### src/rtl/data_mem_pkg.sv
// Shared definitions for the data-side memory controller.
//   WORD_SIZE   : default data/address width
//   mem_state_t : controller FSM states
//   mem_cmd_t   : request command, encoded as {WriteData, ReadData}
package data_mem_pkg;

    localparam int WORD_SIZE = 16;

    typedef enum logic {
        IDLE = 1'b0,
        WAIT = 1'b1
    } mem_state_t;

    typedef enum logic [1:0] {
        CMD_NONE  = 2'b00,
        CMD_READ  = 2'b01,
        CMD_WRITE = 2'b10,
        CMD_BOTH  = 2'b11
    } mem_cmd_t;

    function automatic mem_cmd_t encode_cmd(input logic write, input logic read);
        return mem_cmd_t'({write, read});
    endfunction

endpackage

### src/rtl/data_mem_array.sv
// Word-addressed RAM behind the data controller.
// Asynchronous read, synchronous write, no reset (contents survive reset).
//   clk   : clock
//   we    : write enable, commits wdata to mem[addr] on the rising edge
//   addr  : word address (shared by read and write)
//   wdata : write data
//   rdata : mem[addr], combinational
module data_mem_array #(
    parameter int WIDTH = 16,
    parameter int DEPTH = 256,
    parameter int AW    = (DEPTH > 1) ? $clog2(DEPTH) : 1
) (
    input  logic             clk,
    input  logic             we,
    input  logic [AW-1:0]    addr,
    input  logic [WIDTH-1:0] wdata,
    output logic [WIDTH-1:0] rdata
);

    logic [WIDTH-1:0] mem [DEPTH];

    always_ff @(posedge clk) begin
        if (we) begin
            mem[addr] <= wdata;
        end
    end

    assign rdata = mem[addr];

endmodule

### src/rtl/data_mem_ctrl.sv
// Data-side memory controller sitting after the processor Memory stage.
// Adds a fixed LATENCY of wait cycles to every access and stalls the
// processor through DataWaitreq while the access is in flight.
//
// Handshake: a request is active while ReadData or WriteData is 1. The
// processor holds command, address and write data stable while DataWaitreq
// is 1. The cycle where the request is active and DataWaitreq is 0 is the
// completion cycle: DataIn carries read data only then, and a write commits
// on the edge that ends it.
//
// Ports:
//   Clock, Reset  : clock, synchronous active-high reset
//   DataAddr      : word address of the request
//   DataOut       : write data from the processor
//   ReadData      : read request
//   WriteData     : write request (wins when both are set)
//   DataIn        : read data, zero outside a read completion cycle
//   DataWaitreq   : combinational stall request
//   AccessError   : sticky flag for out-of-range or read+write requests
//   ClearError    : clears AccessError on the next edge (a new error wins)
module data_mem_ctrl #(
    parameter int WORD_SIZE = data_mem_pkg::WORD_SIZE,
    parameter int DEPTH     = 256,
    parameter int LATENCY   = 2
) (
    input  logic                 Clock,
    input  logic                 Reset,
    input  logic [WORD_SIZE-1:0] DataAddr,
    input  logic [WORD_SIZE-1:0] DataOut,
    input  logic                 ReadData,
    input  logic                 WriteData,
    output logic [WORD_SIZE-1:0] DataIn,
    output logic                 DataWaitreq,
    output logic                 AccessError,
    input  logic                 ClearError
);

    import data_mem_pkg::*;

    localparam int                 AW       = (DEPTH > 1) ? $clog2(DEPTH) : 1;
    localparam logic [WORD_SIZE:0] DEPTH_W  = (WORD_SIZE + 1)'(DEPTH);
    localparam logic [3:0]         CNT_INIT = (LATENCY > 0) ? 4'(LATENCY - 1) : 4'd0;

    mem_state_t           state, state_n;
    logic [3:0]           cnt, cnt_n;
    logic [WORD_SIZE-1:0] addr_q, addr_n;
    mem_cmd_t             cmd_q, cmd_n;

    mem_cmd_t             cmd_now;
    logic                 active;
    logic                 in_range;
    logic                 complete;
    logic                 wait_req;
    logic                 mem_we;
    logic                 err_set;
    logic [WORD_SIZE-1:0] rdata;

    assign cmd_now  = encode_cmd(WriteData, ReadData);
    assign active   = (cmd_now != CMD_NONE);
    assign in_range = ({1'b0, DataAddr} < DEPTH_W);

    // Next state and handshake outputs. Reset forces the outputs quiet in the
    // same cycle, even mid-WAIT, so nothing completes or commits.
    always_comb begin
        state_n  = state;
        cnt_n    = cnt;
        addr_n   = addr_q;
        cmd_n    = cmd_q;
        wait_req = 1'b0;
        complete = 1'b0;
        if (!Reset) begin
            case (state)
                IDLE: begin
                    if (active) begin
                        if (LATENCY == 0) begin
                            complete = 1'b1;
                        end else begin
                            wait_req = 1'b1;
                            cnt_n    = CNT_INIT;
                            addr_n   = DataAddr;
                            cmd_n    = cmd_now;
                            state_n  = WAIT;
                        end
                    end
                end
                WAIT: begin
                    if (!active) begin
                        // Processor withdrew the request: abort without writing.
                        state_n = IDLE;
                    end else if ((DataAddr != addr_q) || (cmd_now != cmd_q)) begin
                        // A different request replaced the held one: start over.
                        wait_req = 1'b1;
                        cnt_n    = CNT_INIT;
                        addr_n   = DataAddr;
                        cmd_n    = cmd_now;
                    end else if (cnt == 4'd0) begin
                        complete = 1'b1;
                        state_n  = IDLE;
                    end else begin
                        wait_req = 1'b1;
                        cnt_n    = cnt - 4'd1;
                    end
                end
                default: begin
                    state_n = IDLE;
                end
            endcase
        end
    end

    always_ff @(posedge Clock) begin
        if (Reset) begin
            state  <= IDLE;
            cnt    <= 4'd0;
            addr_q <= '0;
            cmd_q  <= CMD_NONE;
        end else begin
            state  <= state_n;
            cnt    <= cnt_n;
            addr_q <= addr_n;
            cmd_q  <= cmd_n;
        end
    end

    // Read+write is treated as a write, so WriteData alone selects the write.
    assign mem_we  = complete && WriteData && in_range;
    assign err_set = complete && ((cmd_now == CMD_BOTH) || !in_range);

    always_ff @(posedge Clock) begin
        if (Reset) begin
            AccessError <= 1'b0;
        end else if (err_set) begin
            AccessError <= 1'b1;
        end else if (ClearError) begin
            AccessError <= 1'b0;
        end
    end

    data_mem_array #(
        .WIDTH (WORD_SIZE),
        .DEPTH (DEPTH),
        .AW    (AW)
    ) u_array (
        .clk   (Clock),
        .we    (mem_we),
        .addr  (DataAddr[AW-1:0]),
        .wdata (DataOut),
        .rdata (rdata)
    );

    assign DataWaitreq = wait_req;
    assign DataIn      = (complete && (cmd_now == CMD_READ) && in_range) ? rdata : '0;

endmodule

### config.mk
export PLATFORM = ihp-sg13g2
export DESIGN_NAME = data_mem_ctrl
export DESIGN_NICKNAME = d
export VERILOG_FILES = /design/src/rtl/data_mem_pkg.sv /design/src/rtl/data_mem_array.sv /design/src/rtl/data_mem_ctrl.sv
export SDC_FILE = /design/constraint.sdc
export NUM_CORES = 2
export LEC_CHECK = 0
export BUFFER_PORTS_ARGS = -buffer_cell sg13g2_buf_2
export CORE_MARGIN = 25
export CORE_UTILIZATION = 40
export CTS_CLUSTER_SIZE = 8
export DETAILED_ROUTE_END_ITERATION = 8
export PLACE_DENSITY = 0.62
export SLEW_MARGIN = 20
export SYNTH_ARGS = -nofsm -noshare
export SYNTH_HDL_FRONTEND = slang
export SYNTH_HIERARCHICAL = 1
export SYNTH_SLANG_ARGS = --single-unit
### constraint.sdc
create_clock -name Clock -period 4.05 [get_ports Clock]
set_input_delay 0.405 -clock Clock [delete_from_list [all_inputs] [get_ports Clock]]
set_output_delay 0.405 -clock Clock [all_outputs]
set_load 0.05 [all_outputs]
==> impl_results.md <==
* Status: complete, but fails checks
* Failing checks: max-fanout violations
* DPL Wire Length at 610.1 mm
* #FFs+latches synth at 4120
* Antenna-violating nets left at 0
* R2R setup slack at 0.91 ns
* Clock skew at 0.04100 ns
* Worst R2R Start: cnt[1]$_SDFFE_PP0P_
* Die height at 994.0 um
* Horiz. Die Dim at 994.0 um
* Most frequent cells in the layout: mux2_1, dfrbpq_1, tiehi, buf_1, mux4_1
* CP max-delay cell: buf_1
* Worst setup margin at 0.1777 ns
* Routed via count at 110600
* Worst-path cell chain: buf_2 > buf_4 > buf_2 > buf_1 > mux4_1 > a22oi_1 > buf_1 > nand4_1 > buf_1 > or2_1 > and2_1 > buf_2
* Setup TNS Final at 0 ns
* Final setup viols at 0
* Crit path kind: in -> out
* Leading cell type in the layout, fill and taps excluded: mux2_1
* DP Worst Slack at -0.04985 ns
* Post-synthesis cell count at 12100
* Antenna violations before repair at 33
* Reg2reg path depth at 11
* # IOs at 55
* Initial drt markers at 5945
* Mux share of post-synthesis cell area at 33.47%
* Htree depth at 7
* Worst skew pair latency at 0.59 ns
* Vias in the first global route at 120200
* Root Buffer Master: buf_16
* Min-Delay Path Depth at 2
* CP endpoint kind: output port
* Max clock buf depth at 5
* Core area at 887800 um^2
* Routed WL at 803.1 mm
* CP Data Required Time at 3.64 ns
* Startpoint Class: input port
* Final #Nets at 17720
* Worst rel slew slack at 71.67%
* Core Rows at 249
* Core Util, Final at 46.78%
* Unique masters post-synth at 38
* Tap cells at 0
* CP max stage delay at 0.45 ns
* Routability congestion estimate at 0.4839
* Worst Hold Endpoint: u_array/mem[138][10]$_DFFE_PP_
* Reg2Reg Capture Point: u_array/mem[122][8]$_DFFE_PP_
* First-pass GRT wire length at 1110 mm
* Max Fclk at 258.2 MHz
* Peak VDD IR at 10620 uV
* Routed length on Metal4 at 21.64 mm
* DRT Metal2 WL at 398.3 mm
* Crit-path max FO at 8
* Num CTS Buffers at 713
* DRC at 0
* Simple-gate share of the synthesized area at 2.180%
* RSZ-0062 raised after global routing: false
* Hold slack at 0.2748 ns
* Crit path time final at 3.872 ns
* Post-synth design cell area at 356400 um^2
* Complex-gate fraction of the synthesized area at 0.9984%
* Routed vias/inst at 6.246
* Largest net degree at the start of global routing at 17
* Drt pass-1 iters at 5
* Leakage at 32460 nW
* Syn Area/Cell at 29.45 um^2
* Die Area at 987900 um^2
* Largest family of logic cells by synthesized area: multiplexers
* Seq/Total Area, Yosys at 56.63%
* Worst-path clk slew at 0.02 ns
* Max-slew violations at 0
* Sink Count at 4120
* Initial Utilization at 40.15%
* Hold path start: DataOut[10]
* Hold Path Class: in -> reg
* Final cycle utilization of the critical path at 95.61%
* Hold Fails Final Rpt at 0
* Yosys warns at 4
* Max-fanout violation count at 9
* Main synth FF type: dfrbpq_1
* Metal3 wire length at 381.7 mm
* Post-synthesis xor/xnor area fraction at 0.07331%
* Critical path arrival at 3.47 ns
* Pwr Density at 234.7 nW/um^2
* Worst-Margin Slew at 0.7105 ns
* GRT overflow at 0
* Area grow syn2layout at 16.52%
* Max-cap violations at 0
* Power consumption at 0.09749 W
* Share of cells above drive strength 1 at 9.212%
* Gr usage total at 10.15%
* I/O Buffers at 54
* TritonCTS clock tree: built
* Avg WL per Cell at 45.34 um
## metrics by stage
step | instance area [um^2] | std cells
final | 415300 | 17710
after global routing | 415200 | 17700
after CTS | 415100 | 17680
after detailed placement | 382000 | 16930
after global placement | 382000 | 16930
after floorplan | 386300 | 16220
## Yosys cell counts (31+ instances only)
cell      count  area, um^2
buf_4       361        5240
nor3_1       44       399.2
dfrbpq_1   4120      201800
nand3_1      64       580.6
mux2_1     4139       75100
buf_1       502        3643
nor2b_1      49       444.5
buf_16       59        2676
or2_1        31       281.2
nor2_1      135       979.8
mux4_1     1160       44200
and2_1       44       399.2
a22oi_1     179        1942
nor2_2      137        1491
nand2b_1     83       753.0
a21oi_1      75       680.4
o21ai_1      77       698.5
buf_2        60       544.3
nand4_1      59       642.3
nand2_1     128       929.0
buf_8       488       11510
## worst max-delay path: cells and delay by family
kind	cells	cell delay (ns)
and+or+nand+nor	3	0.69
muxes	1	0.44
buffers and inverters	7	1.69
AOI/OAI and AO/OA	1	0.21
## worst max path at each step
| stage | from | endpoint | slack, ns | depth (start not counted) |
|---|---|---|---|---|
| floorplan | DataAddr[4] | u_array/mem[173][10]$_DFFE_PP_ | 1.95 | 15 |
| global placement | DataAddr[1] | DataIn[5] | -0.08 | 14 |
| detailed placement | DataAddr[1] | DataIn[5] | -0.05 | 14 |
| CTS | DataAddr[6] | DataIn[5] | 0.03 | 12 |
| global route | DataAddr[1] | DataIn[2] | 0.01 | 14 |
| finish | DataAddr[2] | DataIn[13] | 0.18 | 12 |
## where the power goes
group          total (W)  switching, W  internal, W
Combinational    0.00342       0.00192      0.00150
Clock             0.0389        0.0131       0.0258
Sequential        0.0552    0.00000685       0.0552
## cell families (layout without fill, tap and decap cells)
group / after synthesis / in the layout
multiplexers: 5299 / 5299
flip-flops: 4120 / 4120
buffers and inverters: 1481 / 2945
AND/OR/NAND/NOR: 833 / 833
AO/OA/AOI/OAI: 348 / 348
XOR/XNOR: 18 / 18
other: 2 / 4151
## timing repair
item	4_1_cts	5_1_grt
hold buffers	28	1
setup buffers	0	0
resized for setup	2	9
setup endpoints to repair	1	4
hold endpoints to repair	19	1
pin swaps	2	3
## final cells by class
type	instances	area, um^2
multi-input combinational	6498	130900
clock inverter	2	10.89
sequential	4120	201800
fill	47410	472500
timing repair buffer	2214	19830
antenna	31	168.7
inverter	11	65.32
tie	4120	29900
clock buffer	718	32570
## metal layers
layer / share of wire, % / GRT usage (%)
Metal2: 50 / 22.79
Metal3: 48 / 17.79
Metal4: 2.7 / 0.3969
Metal5: 0.19 / 0.03625
## flip-flops by register name, indices dropped and copies added (netlist names)
register	flops
AccessError	1
cnt	4
state	1
u_array/mem	4096
addr_q	16
cmd_q	2
Note: power is estimated with default switching activity, not from simulation.
